Note: the PDK is modified. The flow below ran on ASAP7 with modified .lib files, in which the cells' delays, pin capacitances and power were randomly rescaled. The results are therefore not those of the original ASAP7. The other PDK files (.lef, .gds, wire RC) are unchanged.

$ cat src/rtl/cpu_pkg.sv
// Shared CPU front-end types and constants.
//   XLEN          : width of the instruction and PC fields held in the fetch queue
//   PC_STEP       : byte distance between consecutive sequential fetches
//   fetch_entry_t : one fetched instruction together with the address it came from
package cpu_pkg;

    localparam int unsigned XLEN    = 32;
    localparam int unsigned PC_STEP = 4;

    typedef struct packed {
        logic [XLEN-1:0] inst;
        logic [XLEN-1:0] pc;
    } fetch_entry_t;

endpackage : cpu_pkg

$ cat src/rtl/fetch_fifo.sv
// Instruction queue for the fetch unit: circular buffer with head/tail pointers
// and an occupancy count. Push and pop are synchronous; flush empties the queue
// at the next clock edge and takes priority over push/pop.
// Ports:
//   clk_i, rst_i   : clock, asynchronous active-high reset
//   flush_i        : drop every stored entry
//   push_i / push_data_i : write one entry at the tail
//   pop_i          : retire the head entry
//   head_o         : current head entry (zero after reset)
//   count_o        : number of valid entries
module fetch_fifo
    import cpu_pkg::*;
#(
    parameter  int unsigned DEPTH = 2,
    localparam int unsigned PTR_W = (DEPTH > 1) ? $clog2(DEPTH) : 1,
    localparam int unsigned CNT_W = $clog2(DEPTH + 1)
) (
    input  logic             clk_i,
    input  logic             rst_i,
    input  logic             flush_i,
    input  logic             push_i,
    input  fetch_entry_t     push_data_i,
    input  logic             pop_i,
    output fetch_entry_t     head_o,
    output logic [CNT_W-1:0] count_o
);

    fetch_entry_t     mem_q [DEPTH];
    fetch_entry_t     mem_d [DEPTH];
    logic [PTR_W-1:0] head_q, head_d;
    logic [PTR_W-1:0] tail_q, tail_d;
    logic [CNT_W-1:0] count_q, count_d;

    // Pointer advance that also works for depths that are not a power of two.
    function automatic logic [PTR_W-1:0] ptr_inc(input logic [PTR_W-1:0] p);
        return (p == PTR_W'(DEPTH - 1)) ? '0 : p + PTR_W'(1);
    endfunction

    // Next-state for storage, pointers and count.
    always_comb begin
        mem_d   = mem_q;
        head_d  = head_q;
        tail_d  = tail_q;
        count_d = count_q;
        if (flush_i) begin
            head_d  = '0;
            tail_d  = '0;
            count_d = '0;
        end else begin
            if (push_i) begin
                mem_d[tail_q] = push_data_i;
                tail_d        = ptr_inc(tail_q);
            end
            if (pop_i) begin
                head_d = ptr_inc(head_q);
            end
            case ({push_i, pop_i})
                2'b10:   count_d = count_q + CNT_W'(1);
                2'b01:   count_d = count_q - CNT_W'(1);
                default: count_d = count_q;
            endcase
        end
    end

    // Storage is cleared on reset so the head reads as zero while empty.
    always_ff @(posedge clk_i or posedge rst_i) begin
        if (rst_i) begin
            for (int i = 0; i < int'(DEPTH); i++) begin
                mem_q[i] <= '0;
            end
            head_q  <= '0;
            tail_q  <= '0;
            count_q <= '0;
        end else begin
            mem_q   <= mem_d;
            head_q  <= head_d;
            tail_q  <= tail_d;
            count_q <= count_d;
        end
    end

    assign head_o  = mem_q[head_q];
    assign count_o = count_q;

endmodule : fetch_fifo

$ cat src/rtl/fetch_unit.sv
// Instruction fetch unit: sequential PC generation, single-outstanding request
// to a fixed one-cycle-latency instruction memory, and a small queue feeding
// the decoder with a valid/ready handshake. A redirect flushes everything and
// restarts fetch at the word-aligned target on the following cycle.
// Optional feature macro: FETCH_UNIT_PERF_CNT_EN adds fetched_cnt_o and
// flushed_cnt_o (transfers to the decoder / entries dropped by redirect).
// Ports:
//   clk_i, rst_i                    : clock, asynchronous active-high reset
//   imem_re_o, imem_raddr_o         : memory read request and byte address
//   imem_rdata_i                    : read data, one cycle after the request
//   redirect_i, redirect_pc_i       : flush and restart fetch at target
//   inst_o, pc_o, valid_o, ready_i  : head-of-queue instruction to the decoder
module fetch_unit
    import cpu_pkg::*;
#(
    parameter int unsigned          DATAWIDTH = 32,
    parameter logic [DATAWIDTH-1:0] RESET_PC  = DATAWIDTH'(32'h0000_0000),
    parameter int unsigned          QDEPTH    = 2
) (
    input  logic                 clk_i,
    input  logic                 rst_i,
    output logic                 imem_re_o,
    output logic [DATAWIDTH-1:0] imem_raddr_o,
    input  logic [DATAWIDTH-1:0] imem_rdata_i,
    input  logic                 redirect_i,
    input  logic [DATAWIDTH-1:0] redirect_pc_i,
    output logic [DATAWIDTH-1:0] inst_o,
    output logic [DATAWIDTH-1:0] pc_o,
    output logic                 valid_o,
`ifdef FETCH_UNIT_PERF_CNT_EN
    output logic [31:0]          fetched_cnt_o,
    output logic [31:0]          flushed_cnt_o,
`endif
    input  logic                 ready_i
);

    localparam int unsigned CNT_W = $clog2(QDEPTH + 1);
    localparam int unsigned OCC_W = CNT_W + 1;

    logic [DATAWIDTH-1:0] pc_q, pc_d;
    logic                 inflight_q, inflight_d;
    logic [DATAWIDTH-1:0] inflight_pc_q, inflight_pc_d;

    logic [CNT_W-1:0]     fifo_count;
    fetch_entry_t         fifo_head;
    fetch_entry_t         push_entry;
    logic                 push;
    logic                 pop;
    logic [OCC_W-1:0]     occ_after_pop;

    // Decoder handshake; a redirect kills the transfer in the same cycle.
    assign valid_o = (fifo_count != '0) & ~redirect_i;
    assign pop     = valid_o & ready_i;
    assign inst_o  = DATAWIDTH'(fifo_head.inst);
    assign pc_o    = DATAWIDTH'(fifo_head.pc);

    // Request only if the response is guaranteed a free slot when it lands.
    assign occ_after_pop = OCC_W'(fifo_count) + OCC_W'(inflight_q) - OCC_W'(pop);
    assign imem_re_o     = ~rst_i & ~redirect_i & (occ_after_pop < OCC_W'(QDEPTH));
    assign imem_raddr_o  = pc_q;

    // A response arriving during a redirect belongs to the old stream: drop it.
    assign push            = inflight_q & ~redirect_i;
    assign push_entry.inst = XLEN'(imem_rdata_i);
    assign push_entry.pc   = XLEN'(inflight_pc_q);

    // PC and in-flight tracking.
    always_comb begin
        pc_d          = pc_q;
        inflight_d    = 1'b0;
        inflight_pc_d = inflight_pc_q;
        if (redirect_i) begin
            pc_d = {redirect_pc_i[DATAWIDTH-1:2], 2'b00};
        end else if (imem_re_o) begin
            pc_d          = pc_q + DATAWIDTH'(PC_STEP);
            inflight_d    = 1'b1;
            inflight_pc_d = pc_q;
        end
    end

    always_ff @(posedge clk_i or posedge rst_i) begin
        if (rst_i) begin
            pc_q          <= RESET_PC;
            inflight_q    <= 1'b0;
            inflight_pc_q <= '0;
        end else begin
            pc_q          <= pc_d;
            inflight_q    <= inflight_d;
            inflight_pc_q <= inflight_pc_d;
        end
    end

    fetch_fifo #(
        .DEPTH (QDEPTH)
    ) u_fifo (
        .clk_i       (clk_i),
        .rst_i       (rst_i),
        .flush_i     (redirect_i),
        .push_i      (push),
        .push_data_i (push_entry),
        .pop_i       (pop),
        .head_o      (fifo_head),
        .count_o     (fifo_count)
    );

`ifdef FETCH_UNIT_PERF_CNT_EN
    logic [31:0] fetched_q, fetched_d;
    logic [31:0] flushed_q, flushed_d;

    // Flushed count covers both queued entries and the response in flight.
    always_comb begin
        fetched_d = fetched_q + 32'(pop);
        flushed_d = flushed_q;
        if (redirect_i) begin
            flushed_d = flushed_q + 32'(fifo_count) + 32'(inflight_q);
        end
    end

    always_ff @(posedge clk_i or posedge rst_i) begin
        if (rst_i) begin
            fetched_q <= '0;
            flushed_q <= '0;
        end else begin
            fetched_q <= fetched_d;
            flushed_q <= flushed_d;
        end
    end

    assign fetched_cnt_o = fetched_q;
    assign flushed_cnt_o = flushed_q;
`endif

endmodule : fetch_unit
$ cat config.mk
export PLATFORM = asap7
export DESIGN_NAME = fetch_unit
export DESIGN_NICKNAME = d
export VERILOG_FILES = /design/src/rtl/cpu_pkg.sv /design/src/rtl/fetch_fifo.sv /design/src/rtl/fetch_unit.sv
export SDC_FILE = /design/constraint.sdc
export NUM_CORES = 1
export LEC_CHECK = 0
export BUFFER_PORTS_ARGS = -buffer_cell BUFx2_ASAP7_75t_R
export CAP_MARGIN = 15
export CORE_ASPECT_RATIO = 2
export CORE_MARGIN = 1
export CORE_UTILIZATION = 60
export CORNER = TC
export CTS_BUF_LIST = BUFx16f_ASAP7_75t_R
export DETAILED_ROUTE_END_ITERATION = 6
export PLACE_DENSITY_LB_ADDON = 0.08
export SLEW_MARGIN = 25
export SYNTH_ARGS = -nofsm -noshare
export SYNTH_HDL_FRONTEND = slang
export SYNTH_HIERARCHICAL = 1
export SYNTH_MINIMUM_KEEP_SIZE = 0
export SYNTH_SLANG_ARGS = --single-unit
export TC_NLDM_LIB_FILES = /design/modified/asap7sc7p5t_AO_RVT_TT_nldm_211120.lib /design/modified/asap7sc7p5t_INVBUF_RVT_TT_nldm_220122.lib /design/modified/asap7sc7p5t_OA_RVT_TT_nldm_211120.lib /design/modified/asap7sc7p5t_SIMPLE_RVT_TT_nldm_211120.lib /design/modified/asap7sc7p5t_SEQ_RVT_TT_nldm_220123.lib
$ cat constraint.sdc
# times in ps, capacitances in fF
create_clock -name clk_i -period 750 [get_ports clk_i]
set_input_delay 150 -clock clk_i [delete_from_list [all_inputs] [get_ports clk_i]]
set_output_delay 150 -clock clk_i [all_outputs]
set_load 5 [all_outputs]
$ cat asap7_excerpts/config.mk
# Excerpt of asap7/config.mk
# The design's config.mk overrides what is set with ?=.
export DONT_USE_CELLS          = *x1p*_ASAP7* *xp*_ASAP7*
export DONT_USE_CELLS          += SDF* ICG*
export MIN_ROUTING_LAYER       ?= M2
export MIN_CLK_ROUTING_LAYER   ?= M4
export MAX_ROUTING_LAYER       ?= M7
$ cat asap7_excerpts/tech.lef
# Excerpt of asap7/lef/asap7_tech_1x_201209.lef
LAYER M1
  TYPE ROUTING ;
  DIRECTION VERTICAL ;
  PITCH 0.036 ;
  WIDTH 0.018 ;
END M1
LAYER M2
  TYPE ROUTING ;
  DIRECTION HORIZONTAL ;
  WIDTH 0.018 ;
  PITCH 0.045 0.036 ;
END M2
LAYER M3
  TYPE ROUTING ;
  DIRECTION VERTICAL ;
  PITCH 0.036 ;
  WIDTH 0.018 ;
END M3
LAYER M4
  TYPE ROUTING ;
  DIRECTION HORIZONTAL ;
  PITCH 0.048 ;
  WIDTH 0.024 ;
END M4
LAYER M5
  TYPE ROUTING ;
  DIRECTION VERTICAL ;
  PITCH 0.048 ;
  WIDTH 0.024 ;
END M5
LAYER M6
  TYPE ROUTING ;
  DIRECTION HORIZONTAL ;
  PITCH 0.064 ;
  WIDTH 0.032 ;
END M6
LAYER M7
  TYPE ROUTING ;
  DIRECTION VERTICAL ;
  PITCH 0.064 ;
  WIDTH 0.032 ;
  TYPE ROUTING ;
  DIRECTION VERTICAL ;
END M7
# Excerpt of asap7/lef/asap7sc7p5t_28_R_1x_220121a.lef
SITE asap7sc7p5t
  CLASS CORE ;
  SIZE 0.054 BY 0.270 ;
END asap7sc7p5t
$ cat asap7_excerpts/setRC.tcl
# Excerpt of asap7/setRC.tcl
# kohm/um and fF/um, for estimates until the routed wires are extracted.
set_layer_rc -layer M2 -resistance 4.62311E-02 -capacitance 1.84542E-01
set_layer_rc -layer M3 -resistance 3.63251E-02 -capacitance 1.53955E-01
set_layer_rc -layer M4 -resistance 2.03083E-02 -capacitance 1.89434E-01
set_layer_rc -layer M5 -resistance 1.93005E-02 -capacitance 1.71593E-01
set_layer_rc -layer M6 -resistance 1.18619E-02 -capacitance 1.76146E-01
set_layer_rc -layer M7 -resistance 1.25311E-02 -capacitance 1.47030E-01
set_wire_rc -signal -resistance 3.23151E-02 -capacitance 1.73323E-01
set_wire_rc -clock -resistance 5.13971E-02 -capacitance 1.44549E-01
$ cat asap7_excerpts/modified/cells.lib
/* Modified .lib (not the original ASAP7 values) */
/* An excerpt, not the whole library; the values are the modified ones that the flow read. It holds,
   for a selection of cell families, the type with the most instances after synthesis of the first
   run. Some cells of the worst setup path after synthesis of the first run are included. Some of
   that path's arcs have their delay table, with only the index points near the path's slews and
   loads. Where several tables fit an arc's edges, the slowest sets its delay; tables that set no
   delay on this path are left out. The other tables are samples, cut to their first index points.
   Units and nominal conditions, the same in each file, are given once. Other cells, attributes and
   tables are omitted. */
/* /design/modified/asap7sc7p5t_AO_RVT_TT_nldm_211120.lib (modified) */
library (asap7sc7p5t_AO_RVT_TT_nldm_211120) {
  delay_model : table_lookup;
  capacitive_load_unit (1,ff);
  leakage_power_unit : "1pW";
  time_unit : "1ps";
  voltage_unit : "1V";
  input_threshold_pct_fall : 50;
  input_threshold_pct_rise : 50;
  nom_voltage : 0.7;
  output_threshold_pct_fall : 50;
  output_threshold_pct_rise : 50;
  slew_lower_threshold_pct_fall : 10;
  slew_lower_threshold_pct_rise : 10;
  slew_upper_threshold_pct_fall : 90;
  slew_upper_threshold_pct_rise : 90;
  lu_table_template (delay_template_7x7_x1) {
    variable_1 : input_net_transition;
    variable_2 : total_output_net_capacitance;
  }
  cell (AO21x1_ASAP7_75t_R) {
    area : 0.08748;
    leakage_power () {
      value : 157.733;
    }
    pin (Y) {
      direction : output;
      function : "(A1 * A2) + (B)";
      max_capacitance : 46.08;
      timing () {
        related_pin : "A1";
        timing_sense : positive_unate;
        timing_type : combinational;
        cell_rise (delay_template_7x7_x1) {
          index_1 ("5, 10, 20");
          index_2 ("0.72, 1.44");
          values ( \
            "9.25568, 11.0723", \
            "9.87068, 11.6865", \
            "11.0004, 12.8181" \
          );
        }
      }
    }
    pin (A1) {
      direction : input;
      capacitance : 0.600507;
    }
    pin (A2) {
      direction : input;
      capacitance : 0.615622;
    }
    pin (B) {
      direction : input;
      capacitance : 0.616396;
    }
  }
}
/* /design/modified/asap7sc7p5t_INVBUF_RVT_TT_nldm_220122.lib (modified) */
library (asap7sc7p5t_INVBUF_RVT_TT_nldm_211120) {
  lu_table_template (delay_template_7x7_x1) {
    variable_1 : input_net_transition;
    variable_2 : total_output_net_capacitance;
  }
  cell (BUFx2_ASAP7_75t_R) {
    area : 0.0729;
    leakage_power () {
      value : 252.388;
    }
    pin (Y) {
      direction : output;
      function : "A";
      max_capacitance : 92.16;
      timing () {
        related_pin : "A";
        timing_sense : positive_unate;
        timing_type : combinational;
        cell_fall (delay_template_7x7_x1) {
          index_1 ("5, 10, 20");
          index_2 ("5.76, 11.52");
          values ( \
            "17.4073, 23.6982", \
            "18.5173, 24.8084", \
            "20.8101, 27.1675" \
          );
        }
      }
    }
    pin (A) {
      direction : input;
      capacitance : 0.78539;
    }
  }
  cell (INVx1_ASAP7_75t_R) {
    area : 0.04374;
    leakage_power () {
      value : 57.8094;
    }
    pin (Y) {
      direction : output;
      function : "!A";
      max_capacitance : 46.08;
      timing () {
        related_pin : "A";
        timing_sense : negative_unate;
        timing_type : combinational;
        cell_rise (delay_template_7x7_x1) {
          index_1 ("20, 40");
          index_2 ("0.72, 1.44, 2.88");
          values ( \
            "9.73829, 12.8256, 17.7783", \
            "13.1795, 17.3868, 23.7183" \
          );
        }
      }
    }
    pin (A) {
      direction : input;
      capacitance : 0.787309;
    }
  }
}
/* /design/modified/asap7sc7p5t_OA_RVT_TT_nldm_211120.lib (modified) */
library (asap7sc7p5t_OA_RVT_TT_nldm_211120) {
  lu_table_template (delay_template_7x7_x1) {
    variable_1 : input_net_transition;
    variable_2 : total_output_net_capacitance;
  }
  power_lut_template (power_template_7x7_x1) {
    variable_1 : input_transition_time;
    variable_2 : total_output_net_capacitance;
  }
  cell (OA21x2_ASAP7_75t_R) {
    area : 0.10206;
    leakage_power () {
      value : 188.491;
    }
    pin (Y) {
      direction : output;
      function : "(A1 * B) + (A2 * B)";
      max_capacitance : 92.16;
      internal_power () {
        related_pin : "B";
        when : "(!A1 * A2)";
        rise_power (power_template_7x7_x1) {
          index_1 ("5, 10, 20");
          index_2 ("1.44, 2.88");
          values ( \
            "0.224838, 0.235703", \
            "0.220045, 0.230582", \
            "0.214628, 0.219506" \
          );
        }
      }
    }
    pin (A1) {
      direction : input;
      capacitance : 0.782104;
    }
    pin (A2) {
      direction : input;
      capacitance : 0.824696;
    }
    pin (B) {
      direction : input;
      capacitance : 0.807442;
    }
  }
  cell (OA22x2_ASAP7_75t_R) {
    area : 0.1458;
    pin (Y) {
      direction : output;
      function : "(A1 * B1) + (A1 * B2) + (A2 * B1) + (A2 * B2)";
      max_capacitance : 92.16;
      timing () {
        related_pin : "B1";
        timing_sense : positive_unate;
        timing_type : combinational;
        when : "(A1 * A2 * !B2)";
        cell_fall (delay_template_7x7_x1) {
          index_1 ("10, 20");
          index_2 ("1.44, 2.88");
          values ( \
            "15.3128, 17.2896", \
            "16.7652, 18.733" \
          );
        }
      }
    }
    pin (A1) {
      direction : input;
      capacitance : 0.771601;
    }
    pin (A2) {
      direction : input;
      capacitance : 0.826067;
    }
    pin (B1) {
      direction : input;
      capacitance : 0.705214;
    }
    pin (B2) {
      direction : input;
      capacitance : 0.782069;
    }
  }
}
/* /design/modified/asap7sc7p5t_SIMPLE_RVT_TT_nldm_211120.lib (modified) */
library (asap7sc7p5t_SIMPLE_RVT_TT_nldm_211120) {
  lu_table_template (delay_template_7x7_x1) {
    variable_1 : input_net_transition;
    variable_2 : total_output_net_capacitance;
  }
  power_lut_template (power_template_7x7_x1) {
    variable_1 : input_transition_time;
    variable_2 : total_output_net_capacitance;
  }
  cell (AND2x2_ASAP7_75t_R) {
    area : 0.08748;
    leakage_power () {
      value : 209.7;
    }
    pin (Y) {
      direction : output;
      function : "(A * B)";
      max_capacitance : 92.16;
      timing () {
        related_pin : "A";
        timing_sense : positive_unate;
        timing_type : combinational;
        cell_rise (delay_template_7x7_x1) {
          index_1 ("5, 10");
          index_2 ("1.44, 2.88");
          values ( \
            "19.4254, 23.0074", \
            "20.6363, 24.2075" \
          );
        }
      }
    }
    pin (A) {
      direction : input;
      capacitance : 0.584824;
    }
    pin (B) {
      direction : input;
      capacitance : 0.63685;
    }
  }
  cell (NAND2x1_ASAP7_75t_R) {
    area : 0.08748;
    leakage_power () {
      value : 98.5343;
    }
    pin (Y) {
      direction : output;
      function : "(!A) + (!B)";
      max_capacitance : 46.08;
      timing () {
        related_pin : "B";
        timing_sense : negative_unate;
        timing_type : combinational;
        cell_fall (delay_template_7x7_x1) {
          index_1 ("20, 40, 80");
          index_2 ("0.72, 1.44");
          values ( \
            "10.0115, 12.8466", \
            "12.6456, 16.5612", \
            "15.6615, 20.9601" \
          );
        }
      }
      internal_power () {
        related_pin : "B";
        rise_power (power_template_7x7_x1) {
          index_1 ("5, 10");
          index_2 ("0.72, 1.44");
          values ( \
            "0.213285, 0.221769", \
            "0.204894, 0.211541" \
          );
        }
      }
    }
    pin (A) {
      direction : input;
      capacitance : 1.01989;
    }
    pin (B) {
      direction : input;
      capacitance : 1.02004;
    }
  }
  cell (NOR2x1_ASAP7_75t_R) {
    area : 0.08748;
    leakage_power () {
      value : 120.632;
    }
    pin (Y) {
      direction : output;
      function : "(!A * !B)";
      max_capacitance : 46.08;
      timing () {
        related_pin : "A";
        timing_sense : negative_unate;
        timing_type : combinational;
        cell_rise (delay_template_7x7_x1) {
          index_1 ("5, 10");
          index_2 ("0.72, 1.44, 2.88");
          values ( \
            "9.30614, 12.1194, 17.6615", \
            "10.8138, 13.6492, 19.2202" \
          );
        }
      }
    }
    pin (A) {
      direction : input;
      capacitance : 1.1015;
    }
    pin (B) {
      direction : input;
      capacitance : 1.1189;
    }
  }
  cell (OR3x1_ASAP7_75t_R) {
    area : 0.08748;
    leakage_power () {
      value : 124.471;
    }
    pin (Y) {
      direction : output;
      function : "(A) + (B) + (C)";
      max_capacitance : 46.08;
      timing () {
        related_pin : "A";
        timing_sense : positive_unate;
        timing_type : combinational;
        cell_rise (delay_template_7x7_x1) {
          index_1 ("5, 10, 20");
          index_2 ("0.72, 1.44");
          values ( \
            "13.5708, 16.6923", \
            "15.28, 18.3956", \
            "18.2125, 21.3356" \
          );
        }
      }
    }
    pin (A) {
      direction : input;
      capacitance : 0.591509;
    }
    pin (B) {
      direction : input;
      capacitance : 0.553062;
    }
    pin (C) {
      direction : input;
      capacitance : 0.553348;
    }
  }
  cell (TIEHIx1_ASAP7_75t_R) {
    area : 0.04374;
    leakage_power () {
      value : 1.23633;
    }
    pin (H) {
      direction : output;
      function : "1";
    }
  }
  cell (XNOR2x2_ASAP7_75t_R) {
    area : 0.16038;
    leakage_power () {
      value : 298.037;
    }
    pin (Y) {
      direction : output;
      function : "(A * B) + (!A * !B)";
      max_capacitance : 92.16;
      timing () {
        related_pin : "A";
        timing_sense : positive_unate;
        timing_type : combinational;
        when : "B";
        cell_rise (delay_template_7x7_x1) {
          index_1 ("5, 10");
          index_2 ("1.44, 2.88");
          values ( \
            "16.0878, 18.8028", \
            "16.936, 19.6507" \
          );
        }
      }
    }
    pin (A) {
      direction : input;
      capacitance : 1.19637;
    }
    pin (B) {
      direction : input;
      capacitance : 1.15663;
    }
  }
}
/* /design/modified/asap7sc7p5t_SEQ_RVT_TT_nldm_220123.lib (modified) */
library (asap7sc7p5t_SEQ_RVT_TT_nldm_220123) {
  lu_table_template (delay_template_7x7) {
    variable_1 : input_net_transition;
    variable_2 : total_output_net_capacitance;
  }
  power_lut_template (passive_power_template_7x1) {
    variable_1 : input_transition_time;
  }
  cell (DFFASRHQNx1_ASAP7_75t_R) {
    area : 0.37908;
    leakage_power () {
      value : 533.827;
    }
    pin (QN) {
      direction : output;
      function : "IQN";
      max_capacitance : 46.08;
      timing () {
        related_pin : "CLK";
        timing_sense : non_unate;
        timing_type : rising_edge;
        cell_rise (delay_template_7x7) {
          index_1 ("5, 10, 20");
          index_2 ("0.72, 1.44, 2.88");
          values ( \
            "41.5417, 45.7428, 52.6513", \
            "42.9387, 47.1384, 54.0516", \
            "45.6565, 49.8703, 56.7761" \
          );
        }
      }
    }
    pin (CLK) {
      direction : input;
      capacitance : 0.435125;
      internal_power () {
        when : "(!D * !RESETN * !SETN * !QN)";
        rise_power (passive_power_template_7x1) {
          index_1 ("5, 10");
          values ( \
            "0.512667, 0.507087" \
          );
        }
      }
    }
    pin (D) {
      direction : input;
      capacitance : 0.527978;
    }
    pin (RESETN) {
      direction : input;
      capacitance : 0.695403;
    }
    pin (SETN) {
      direction : input;
      capacitance : 1.01468;
    }
    ff (IQN,IQNN) {
      clear : "!SETN";
      clocked_on : "CLK";
      next_state : "!D";
      preset : "!RESETN";
    }
  }
}
The following results are with the modified .lib, not the original.
# After elaboration in Yosys (flattened, before gate mapping)
# Index checks and enable logic that the tools add are counted.
[totals] in_bits=68 out_inout_bits=98 mem_bits_rw=0 memories=0 mem_bits_ro=0 regBits=197 wordCells=58 latch_bits=0
[classes] n_shift=0 n_reduce_logical=8 mux=18 n_mul=0 n_bitwise=9 order_cmp=4 add_sub_neg=7 div=0 n_eq_ne=2
[op_table] cell="$mux W64" n=4
[op_table] cell="$bwmux W128" n=1
[op_table] cell="$demux W64 S1" n=1
[op_table] cell="$mux W32" n=2
[op_table] cell="$add A32 B3 Y32 const B" n=1
[op_table] cell="$mux W1" n=8
[op_table] cell="$reduce_bool A2 Y1" n=4
[op_table] cell="$and A1 B1 Y1" n=5
[op_table] cell="$ge A2 B2 Y1 const B" n=2
[op_table] cell="$not A1 Y2" n=2
[op_table] cell="$pmux W2 S2" n=1
[op_table] cell="$reduce_and A2 Y1" n=2
[op_table] cell="$add A2 B1 Y3" n=1
[op_table] cell="$lt A3 B2 Y1 const B" n=1
[op_table] cell="$reduce_bool A3 Y1" n=1
[op_table] cell="$sub A3 B1 Y3" n=1
[op_table] cell="$add A1 B1 Y1 const B" n=2
[op_table] cell="$add A2 B1 Y2 const B" n=1
[op_table] cell="$eq A2 B1 Y1 const B" n=1
[op_table] cell="$eq A2 B2 Y1 const B" n=1
[op_table] cell="$lt A2 B1 Y1 const B" n=1
[op_table] cell="$mux W2" n=1
[op_table] cell="$not A1 Y1" n=2
[op_table] cell="$sub A2 B1 Y2 const B" n=1
[op_table] cell="$logic_and A1 B1 Y1" n=1

# Logic depth before layout (Yosys ltp)
# Gate-level depths: netlist of the first run.
[depth] depth_word=8 mapped_depth=10 ltp_nobuf=7

# Cells and area by module
# Netlist of the first run, hierarchy kept.
[by_module_without_submodules] mod="fetch_fifo" area_per_inst_um2=96.899 instances=1 seq_area_each_um2=50.039 cells_per_inst=645
[by_module_without_submodules] mod="fetch_unit" area_per_inst_um2=50.286 instances=1 seq_area_each_um2=23.124 cells_per_inst=369

# Least setup slack after synthesis of the first run
# OpenSTA, ideal clock, no wires.
[synth_timing] path_type="input-to-output" startpoint="input port redirect_i" endpoint="output port imem_re_o" slack_ps=316.0 path_stages=7 arrival_ps=284.0 required_ps=600.0 n_path_buf=3 path_cell_list="NOR2x1 -> NAND2x1 -> OA22x2 -> BUFx2 -> INVx1 -> BUFx2 -> BUFx2"
[synth_between] elab_chain_len=6 word_cells_on_any_way=7 cone_classes="add/sub: 1; order compare: 1; bitwise: 5"
[synth_lines] item="start, declared" line="fetch_unit.sv:25" text="input logic redirect_i,"
[synth_lines] item="$not A1 Y1 (no source line) (*)"
[synth_lines] item="$and A1 B1 Y1" line="fetch_unit.sv:52" text="assign valid_o = (fifo_count != '0) & ~redirect_i;"
[synth_lines] item="$and A1 B1 Y1" line="fetch_unit.sv:53" text="assign pop = valid_o & ready_i;"
[synth_lines] item="$sub A3 B1 Y3" line="fetch_unit.sv:58" text="assign occ_after_pop = OCC_W'(fifo_count) + OCC_W'(inflight_q) - OCC_W'(pop);"
[synth_lines] item="$lt A3 B2 Y1" line="fetch_unit.sv:59" text="assign imem_re_o = ~rst_i & ~redirect_i & (occ_after_pop < OCC_W'(QDEPTH));"
[synth_lines] item="$and A1 B1 Y1 (*)" line="fetch_unit.sv:59"
[synth_lines] item="end, declared" line="fetch_unit.sv:22" text="output logic imem_re_o,"
# Every way passes the cells marked *; elsewhere a longest branch is shown, timed or not.

# Worst setup path after layout of the first run
# Ends and elaborated chain as after synthesis.

# Cells and area after synthesis of the first run, for the excerpt's cell types
[synth_cells_by_type] cell="NAND2x1" n=224 total_area_um2=19.596
[synth_cells_by_type] cell="OA21x2" n=223 total_area_um2=22.759
[synth_cells_by_type] cell="DFFASRHQNx1" n=193 total_area_um2=73.162
[synth_cells_by_type] cell="INVx1" n=139 total_area_um2=6.080
[synth_cells_by_type] cell="BUFx2" n=41 total_area_um2=2.989
[synth_cells_by_type] cell="AO21x1" n=29 total_area_um2=2.537
[synth_cells_by_type] cell="OR3x1" n=21 total_area_um2=1.837
[synth_cells_by_type] cell="NOR2x1" n=15 total_area_um2=1.312
[synth_cells_by_type] cell="AND2x2" n=11 total_area_um2=0.962
[synth_cells_by_type] cell="XNOR2x2" n=7 total_area_um2=1.123
[synth_cells_by_type] cell="TIEHIx1" n=2 total_area_um2=0.087
[synth_cells_by_type] cell="OA22x2" n=1 total_area_um2=0.146
[synth_cells_by_type] cell="other types (24)" n=108 total_area_um2=14.595
[synth_cells_by_type] cell="total" n=1014 total_area_um2=147.185

# Slew, load and delay along the worst setup path after synthesis of the first run
# OpenSTA, ideal clock, no wires.
[synth_path_start] path_type="input-to-output" port_arrival_ps=150.0
[synth_path_arcs] cell="NOR2x1" pins="A to Y" edges="fall to rise" input_transition_ps=0.0 load_fF=2.78 cell_delay_ps=15.7 t_out_ps=165.7
[synth_path_arcs] cell="NAND2x1" pins="B to Y" edges="rise to fall" input_transition_ps=27.6 load_fF=0.71 cell_delay_ps=10.9 t_out_ps=176.7
[synth_path_arcs] cell="OA22x2" pins="B1 to Y" edges="fall to fall" input_transition_ps=12.4 load_fF=0.79 cell_delay_ps=14.8 t_out_ps=191.4
[synth_path_arcs] cell="BUFx2" pins="A to Y" edges="fall to fall" input_transition_ps=5.5 load_fF=8.03 cell_delay_ps=20.0 t_out_ps=211.4
[synth_path_arcs] cell="INVx1" pins="A to Y" edges="fall to rise" input_transition_ps=20.2 load_fF=2.80 cell_delay_ps=17.6 t_out_ps=229.0
[synth_path_arcs] cell="BUFx2" pins="A to Y" edges="rise to rise" input_transition_ps=23.9 load_fF=7.59 cell_delay_ps=23.6 t_out_ps=252.6
[synth_path_arcs] cell="BUFx2" pins="A to Y" edges="rise to rise" input_transition_ps=24.0 load_fF=13.66 cell_delay_ps=31.5 t_out_ps=284.0
[synth_path_end] arrival_ps=284.0 required_ps=600.0 slack_ps=316.0

The following results are with the modified .lib, not the original.
==> results.yml, run 1 <==
run_status:
  outcome: "completed"
floorplan:
  coreArea_um2: 241
  die_x_um: 13.1
  io-pin-count: 166
  dieArea_um2: 316
  start_util_pct: 61.1
  fp.dieH_um: 24.1
  rows: 81
detailed_routing:
  postRouteAntennaNets: 0
  drt_iter0_markers: 163
  dr.pass1.iters: 4
  wire_per_inst_um: 1.71
  drc: 0
  routed_wl_um: 2570
  avgViaCountPerCell: 6.38
  vias: 9595
synth:
  syn_area_um2: 147
  synth_seq_cells: 193
  synth-seq-area-share_pct: 49.7
  synth_cell_types: 36
  synthCells: 1014
  async_flop_share_pct: 100
  syn_avg_cell_area_um2: 0.145
  synth_ff_type: "DFFASRHQNx1"
  ys_warn_count: 33
worst_setup_path:
  worst_setup_path_start_kind: "primary input"
  ff2ff_path_depth: 5
  crit_buf_inv: 3
  cpPeakStageDelay_ps: 49
  crit_type: "primary input to primary output"
  cp_data_required_time_ps: 600
  reg2reg_to: "imem_raddr_o[25]$_DFFE_PP0P_"
  ff2ff_setup_slack_ps: 382
  cp_top_family: "buffers and inverters"
  cp_slowest_cell: "BUFx2"
  path_cells: "BUFx2 > NOR2x1 > NAND2x1 > OA22x2 > INVx3 > BUFx2"
  crit_start: "redirect_i"
  crit_end: "imem_re_o"
  end_kind: "primary output"
  cp_max_fo: 42
  cp_common_cell: "BUFx2"
  cp_num_cells: 6
  critical_path_arrival_ps: 365
  r2r_start: "imem_raddr_o[9]$_DFFE_PP0P_"
sta:
  hold_viol_final: 0
  finalCriticalPeriod_ps: 515
  min_period_over_period_pct: 68.6
  worstMarginPinSlew_ps: 300
  finalSetupTns_ps: 0
  rsz0062_at_grt: "no"
  relSlewSlack_pct: 6.34
  setup_violations: 0
  drv_slew: 0
  fmax_mhz: 1940
  clock_skew_ps: 6.85
clocking:
  root_buffer: "BUFx16f"
  cts_tree: "built"
  cts_sinks: 193
  cts_resized: 0
  hold_buffers: 0
  clkTransAtPathRegs_ps: 8
  clk_latency_ps: 46
  cts.path.max_buffers: 2
  cts_buffers: 17
  h-tree-depth: 4
  postCtsSetupRepairBufs: 0
finish:
  final_area_um2: 172
  layout_commonest_cell: "NAND2x1"
  layout-drive-gt1-share_pct: 34.3
  multi_input_area_um2: 60.3
  area_delta_synth_final_pct: 16.8
  n_antenna_cell: 0
  final_net_count: 1399
  finalNonFillerCells: 1505
  most-common-layout-cells: "224 x NAND2x1, 223 x OA21x2, 193 x DFFASRHQNx1, 193 x TIEHIx1, 161 x BUFx2"
  fillCellCount: 1300
  layout.area.seq_um2: 73.2
  post-route-util_pct: 71.4
placed_design:
  numPortBuffers: 161
  place_area_um2: 166
  dp.cells: 1474
  dp_hpwl_um: 1730
  gp_congestion: 0.551
pwr:
  p_total_mw: 1.86
  p_leak_nw: 171
  p_per_area_nw_per_um2: 10800
  peakVddDrop_mv: 6.99
global_routing:
  grt_pass1_vias: 9212
  grt_max_degree: 129
  groute.usage.overall_pct: 10.2
  grt_pass1_wl_um: 4270
  grt_overflow_total: 0
worst_hold_path:
  worstHoldStart: "inflight_pc_q[3]$_DFFE_PP0P_"
  min_path_type: "flip-flop to flip-flop"
run:
  maxCapViolCount: 0
per-stage QoR:
step	hold slack, ps	setup WS [ps]
2_1_floorplan	42.6	316
4_1_cts	46.0	228
5_1_grt	46.9	217
3_5_place_dp	45.8	227
3_3_place_gp	46.6	229
6_report	45.8	235
worst reg2reg max path, stage delays in order (launching register included):
cell,delay [ps]
DFFASRHQNx1,69
OR4x1,56
OR4x1,83
OR3x1,85
OR4x1,51
AO221x1,16
kinds of logic (layout without fill, tap and decap cells):
family,Yosys count,count (layout),share of synthesized area [%]
and+or+nand+nor,309,309,18.8
AOI/OAI and AO/OA,296,296,21.4
buffers and inverters,206,339,9.23
DFF,193,193,49.7
xor gates and xnor gates,7,7,0.763
other,3,199,0.0892
synthesized netlist by cell type (6+ instances only):
cell         instances  area share [%]
AND2x2              11            0.65
AND4x1               6            0.42
AO21x1              29             1.7
AO221x1              7            0.69
AO32x1              11            0.87
BUFx12f             12             2.1
BUFx2               41             2.0
BUFx3               11            0.65
DFFASRHQNx1        193              50
INVx1              139             4.1
NAND2x1            224              13
NOR2x1              15            0.89
OA21x2             223              15
OR2x2                8            0.48
OR3x1               21             1.2
OR4x1               11            0.76
XNOR2x2              7            0.76
report_power, final:
part	total, mW	switching [mW]	internal, mW
registers	0.924	0.0835	0.840
logic	0.582	0.271	0.311
clock network	0.358	0.127	0.231
total	1.86	0.482	1.38
cell type report:
| class | instances | share of cell area (%) |
|---|---|---|
| flip-flops and latches | 193 | 42.6 |
| multi-input cells | 612 | 35.1 |
| repair buffers | 168 | 7.29 |
| tie cells | 199 | 5.06 |
| inverters | 140 | 3.61 |
| clock buffers | 17 | 3.17 |
| well taps | 162 | 2.75 |
| clock inverters | 14 | 0.483 |
sequential cells by signal, indices dropped and copies added, names as in the netlist:
name,count
inflight_pc_q,30
imem_raddr_o,30
u_fifo/count_o,2
u_fifo/head_q,1
u_fifo/mem_q,128
inflight_q,1
u_fifo/tail_q,1
layer usage:
metal | routed length, µm | share of wire [%] | up-vias | GRT usage (%)
M7 | 0 | 0 | - | 0
M6 | 0 | 0 | 0 | 0
M5 | 77 | 3.0 | 0 | 2.90
M4 | 247 | 9.6 | 71 | 3.73
M3 | 1330 | 52 | 497 | 21.5
M2 | 920 | 36 | 5315 | 22.1
M1 | - | - | 3712 | -
worst min path at each step:
stage                                   end  cells after the start  slack (ps)
2_1_floorplan  inflight_pc_q[3]$_DFFE_PP0P_                      1          43
3_3_place_gp   inflight_pc_q[3]$_DFFE_PP0P_                      1          47
3_5_place_dp   inflight_pc_q[3]$_DFFE_PP0P_                      1          46
4_1_cts        inflight_pc_q[3]$_DFFE_PP0P_                      1          46
5_1_grt        inflight_pc_q[3]$_DFFE_PP0P_                      1          47
6_report       inflight_pc_q[3]$_DFFE_PP0P_                      1          46
Power figures use the tool's default switching activity.
==> run 2, diff against run 1 <==
- ABC_AREA: unset -> 1
- CORE_UTILIZATION: 60 -> 59
- clock period: 750 -> 520 ps (I/O delays scaled with it)
The following results are with the modified .lib, not the original.
==> run 2 against run 1 <==
Compared with the run above:
- critical path depth increased by 2
- global-route usage increased by 1.5 points
- clock skew increased by 0.54 ps
- core utilization decreased by 1.9 points
- critical path type unchanged
- hold slack improved by 3.5 ps
==> results.yml, run 2 <==
synth:
  netlist_top_cells_area: "DFFASRHQNx1 47%, AO21x1 9.5%, OA21x2 8.7%"
  synthCells: 1139
  syn_area_um2: 157
  synth_cell_types: 31
  ys_warn_count: 33
  synth_top_area_cell: "DFFASRHQNx1"
  synth_ff_type: "DFFASRHQNx1"
  syn_avg_cell_area_um2: 0.138
  synth-seq-area-share_pct: 46.6
  synth_common_cells: "203 x INVx1, 193 x DFFASRHQNx1, 171 x AO21x1"
  synth_top_area_share_pct: 46.6
  async_flop_share_pct: 100
  synth_seq_cells: 193
  synth.most_common_cell: "INVx1"
placed_design:
  dp_slack_ps: 163
  dp_hpwl_um: 2120
  gp_congestion: 0.559
  place_area_um2: 177
  numPortBuffers: 161
sta:
  min_period_over_period_pct: 69.0
  finalCriticalPeriod_ps: 359
  rsz0062_at_grt: "no"
  clock_skew_ps: 7.39
  timing.final.ws_setup_ps: 161
  worstMarginPinSlew_ps: 185
  setup_violations: 0
  relSlewSlack_pct: 42.2
  fmax_mhz: 2790
  finalSetupTns_ps: 0
  drv_slew: 0
  hold_viol_final: 0
worst_setup_path:
  crit_type: "primary input to primary output"
  crit_start: "redirect_i"
  cp_data_required_time_ps: 416
  r2r_start: "inflight_q$_DFF_PP0_"
  critical_path_arrival_ps: 255
  worst_setup_path_start_kind: "primary input"
  end_kind: "primary output"
  cp_max_fo: 12
finish:
  largest_register_ffs: 128
  area_delta_synth_final_pct: 17.0
  layout_commonest_cell: "INVx1"
  top_register: "u_fifo/mem_q"
  n_antenna_cell: 0
  final_area_um2: 183
  layout-drive-gt1-share_pct: 27.1
  most-common-layout-cells: "202 x INVx1, 193 x DFFASRHQNx1, 193 x TIEHIx1"
  final_net_count: 1522
clocking:
  cts_buffers: 17
  clk_latency_ps: 47
  cts.path.max_buffers: 2
  clkTransAtPathRegs_ps: 8
  postCtsSetupRepairBufs: 0
  cts_tree: "built"
  h-tree-depth: 4
  root_buffer: "BUFx16f"
  cts_sinks: 193
  cts_resized: 0
  hold_buffers: 0
global_routing:
  groute.usage.overall_pct: 11.7
  grt_pass1_wl_um: 5020
  grt_pass1_vias: 9988
  grt_max_degree: 107
  grt_overflow_total: 0
floorplan:
  die_x_um: 13.5
  coreArea_um2: 264
  fp.dieH_um: 25.1
  io-pin-count: 166
  rows: 85
  start_util_pct: 59.4
  dieArea_um2: 339
detailed_routing:
  postRouteAntennaNets: 0
  avgViaCountPerCell: 6.53
  routed_wl_um: 3150
  wire_per_inst_um: 1.92
  drc: 0
  vias: 10696
  drt_iter0_markers: 231
  dr.pass1.iters: 3
pwr:
  swShare_pct: 28.4
  p_leak_nw: 187
  p_seq_share_pct: 45.9
  power.switching_mw: 0.843
  p_per_area_nw_per_um2: 16200
  peakVddDrop_mv: 5.15
  power_frac_clock_pct: 17.8
  p_int_mw: 2.13
  pwr-share-comb_pct: 36.3
worst_hold_path:
  worstHoldStart: "inflight_pc_q[21]$_DFFE_PP0P_"
  min_path_type: "flip-flop to flip-flop"
run_status:
  outcome: "completed"
run:
  maxCapViolCount: 0
-- run 2: cell types whose count changed in the layout (fill, tap and decap cells not counted), moves of 8 or more --
cell / delta
NOR2x2: +8
AO32x1: -11
OR2x2: -8
OR4x1: -11
NAND2x1: -194
AOI21x1: +68
AO21x1: +141
XOR2x2: +17
OAI21x1: +32
OR3x1: -20
INVx1: +61
OA21x2: -90
NOR2x1: +117
AOI22x1: +19
-- run 2: path summary, 6_finish.rpt --
| kind | to | slack, ps | cells after the start |
|---|---|---|---|
| worst max-delay path | imem_re_o | 161 | 8 |
| worst min-delay path | u_fifo/mem_q[85]$_DFFE_PP0P_ | 49 | 2 |
| worst max register to register | u_fifo/mem_q[81]$_DFFE_PP0P_ | 234 | 5 |
| worst min register to register | u_fifo/mem_q[85]$_DFFE_PP0P_ | 49 | 2 |
| max in group asynchronous | u_fifo/mem_q[48]$_DFFE_PP0P_ | 323 | 3 |
| min in group asynchronous | u_fifo/mem_q[69]$_DFFE_PP0P_ | 78 | 2 |
-- run 2: through the flow --
step           power [mW]  utilization [%]  hold WS (ps)  std cells
6_report             2.97             69.5          49.3       1637
3_3_place_gp         2.44             67.1          50.7       1605
3_5_place_dp         2.45             67.1          51.0       1605
2_1_floorplan        2.25                -          49.9       1335
4_1_cts              2.98             69.5          49.8       1637
5_1_grt              3.04             69.5          50.0       1637
-- run 2: kinds of logic (layout without fill, tap and decap cells) --
family / after synthesis / in the layout / synth area share (%)
compound gates: 444 / 444 / 29.4
xor+xnor: 18 / 18 / 1.84
buf+inv: 282 / 414 / 10.2
flops: 193 / 193 / 46.6
other cells: 3 / 199 / 0.0837
simple gates: 199 / 199 / 11.8
-- run 2: worst max-delay path, cell delays in order --
cell and delay, ps:
BUFx2 16, INVx3 13, OA211x2 30, XOR2x2 26, AO21x2 13, INVx1 7
BUFx3 20, BUFx2 21
-- run 2: power groups by stage --
stage               clock network (mW)  registers [mW]  logic (mW)
floorplan                            0            1.37       0.883
global placement                     0            1.37        1.07
detailed placement                   0            1.38        1.08
CTS                              0.532            1.36        1.08
global route                     0.545            1.37        1.12
finish                           0.529            1.36        1.08
-- run 2: layer usage --
| metal | GRT usage [%] | up-vias | wire [µm] | share of wire, % |
|---|---|---|---|---|
| M5 | 2.81 | 0 | 76 | 2.4 |
| M6 | 0 | 0 | 0 | 0 |
| M2 | 24.0 | 6027 | 1040 | 33 |
| M1 | - | 4068 | - | - |
| M3 | 26.3 | 534 | 1740 | 55 |
| M7 | 0 | - | 0 | 0 |
| M4 | 3.82 | 67 | 292 | 9.3 |
-- run 2: final cells by class --
type / count / area, µm²
repair buffers: 174 / 13.2
flip-flops and latches: 193 / 73.2
clock inverters: 15 / 0.991
well taps: 170 / 4.96
inverters: 208 / 9.35
tie cells: 199 / 8.70
clock buffers: 17 / 5.45
fillers: 1494 / 80.5
multi-input cells: 661 / 67.6
==> run 3, diff against run 2 <==
- ABC_AREA: 1 -> 0
- CORE_UTILIZATION: 59 -> 53
- clock period: 520 -> 320 ps (I/O delays scaled with it)
The following results are with the modified .lib, not the original.
==> run 3 against run 2 <==
Compared with the run above:
- via count down 9.5%
- register-to-register slack got worse by 220 ps
- sequential share of layout area grew 1.7 points
- combinational power is 30% higher
- core utilization decreased by 4.9 points
- first-iteration DRC count rose by 3.5%
- largest power group unchanged
==> results.yml, run 3 (synthesized netlist as in run 1, its figures left out) <==
run_status:
  outcome: "completed"
pwr:
  p_leak_nw: 182
  p_per_area_nw_per_um2: 25100
  peakVddDrop_mv: 7.27
  p_total_mw: 4.41
detailed_routing:
  avgViaCountPerCell: 6.27
  postRouteAntennaNets: 0
  vias: 9680
  drt_iter0_markers: 239
  routed_wl_um: 2660
  wire_per_inst_um: 1.72
  dr.pass1.iters: 4
  drc: 0
worst_hold_path:
  worstHoldStart: "redirect_pc_i[12]"
  hold-path-cell-count: 2
  min_path_type: "primary input to flip-flop"
worst_setup_path:
  ff2ff_path_depth: 6
  reg2reg_to: "imem_raddr_o[15]$_DFFE_PP0P_"
  cp_data_required_time_ps: 256
  r2r_start: "imem_raddr_o[4]$_DFFE_PP0P_"
  worst_setup_path_start_kind: "flip-flop"
  end_kind: "primary output"
  crit_start: "u_fifo/head_q$_DFFE_PP0P_"
  crit_type: "flip-flop to primary output"
  ff2ff_setup_slack_ps: 16
  critical_path_arrival_ps: 243
  cp_max_fo: 82
  crit_end: "pc_o[30]"
finish:
  most-common-layout-cells: "223 x NAND2x1, 223 x OA21x2, 193 x DFFASRHQNx1, 193 x TIEHIx1, 161 x BUFx2"
  fillCellCount: 1493
  layout-drive-gt1-share_pct: 36.0
  post-route-util_pct: 64.6
  final_net_count: 1428
  largest_register_ffs: 128
  area_delta_synth_final_pct: 19.4
  n_antenna_cell: 0
  top_register: "u_fifo/mem_q"
sta:
  setup_violations: 0
  fmax_mhz: 3250
  rsz0062_at_grt: "no"
  holdWs_ps: 28.4
  hold_viol_final: 0
  finalSetupTns_ps: 0
  drv_slew: 0
  min_period_over_period_pct: 96.1
  relSlewSlack_pct: 57.2
  finalCriticalPeriod_ps: 307
  clock_skew_ps: 6.67
  worstMarginPinSlew_ps: 137
clocking:
  cts_sinks: 193
  cts_buffers: 17
  cts_tree: "built"
  clk_latency_ps: 46
  root_buffer: "BUFx16f"
  cts.path.max_buffers: 2
  clkTransAtPathRegs_ps: 9
  postCtsSetupRepairBufs: 0
  h-tree-depth: 4
global_routing:
  grt_max_degree: 91
  grt_overflow_total: 0
  grt_pass1_wl_um: 4340
  grt_pass1_vias: 9188
  groute.usage.overall_pct: 9.37
placed_design:
  gp_congestion: 0.552
  numPortBuffers: 161
  dp_hpwl_um: 1850
floorplan:
  coreArea_um2: 272
  io-pin-count: 166
  rows: 86
  die_x_um: 13.8
  fp.dieH_um: 25.6
  dieArea_um2: 352
  start_util_pct: 54.1
run:
  maxCapViolCount: 0
-- run 3: what timing repair did --
action	CTS	global route
endpoints found under the setup margin	0	20
hold buffers	0	0
endpoints found under the hold margin	0	0
gates resized for setup	0	2
-- run 3: how the worst min path moves through the flow --
stage	endpoint	slack, ps
after global routing	imem_raddr_o[12]$_DFFE_PP0P_	25
after global placement	inflight_pc_q[3]$_DFFE_PP0P_	47
final	imem_raddr_o[12]$_DFFE_PP0P_	28
after detailed placement	inflight_pc_q[3]$_DFFE_PP0P_	47
after floorplan	inflight_pc_q[3]$_DFFE_PP0P_	43
after CTS	imem_raddr_o[28]$_DFFE_PP0P_	23
-- run 3: routing by layer --
metal  global-route usage [%]  wire (µm)  vias to the layer above  share of wire, %
M1                          -          -                     3771                 -
M2                       20.0       1000                     5369                38
M3                       19.8       1360                      471                51
M4                       3.32        213                       69               8.0
M5                       2.74         74                        0               2.8
M6                          0          0                        0                 0
M7                          0          0                        -                 0
-- run 3: per-stage QoR --
| stage | cells | setup WS [ps] | area [µm²] |
|---|---|---|---|
| floorplan | 1210 | 29.1 | 156 |
| global placement | 1513 | 28.3 | 169 |
| detailed placement | 1513 | 25.6 | 169 |
| CTS | 1545 | 8.25 | 176 |
| global route | 1545 | 5.68 | 176 |
| finish | 1545 | 12.6 | 176 |
-- run 3: critical path, cell delays in order, from the launching register on --
cell and delay, ps:
DFFASRHQNx1 63, BUFx10 30, NAND2x1 32, OA21x2 15, BUFx2 17
-- run 3: layout make-up --
type | count | area [µm²] | share of cell area, %
clock buffers | 17 | 5.45 | 3.10
clock inverters | 15 | 1.01 | 0.572
inverters | 140 | 6.23 | 3.54
multi-input cells | 612 | 60.4 | 34.3
flip-flops and latches | 193 | 73.2 | 41.6
well taps | 172 | 5.02 | 2.85
tie cells | 199 | 8.70 | 4.95
repair buffers | 197 | 15.8 | 9.00
-- run 3: power by group --
part | switching [mW] | internal [mW] | total (mW)
combinational | 0.648 | 0.754 | 1.40
clock | 0.309 | 0.546 | 0.855
sequential | 0.189 | 1.97 | 2.16
total | 1.15 | 3.27 | 4.41
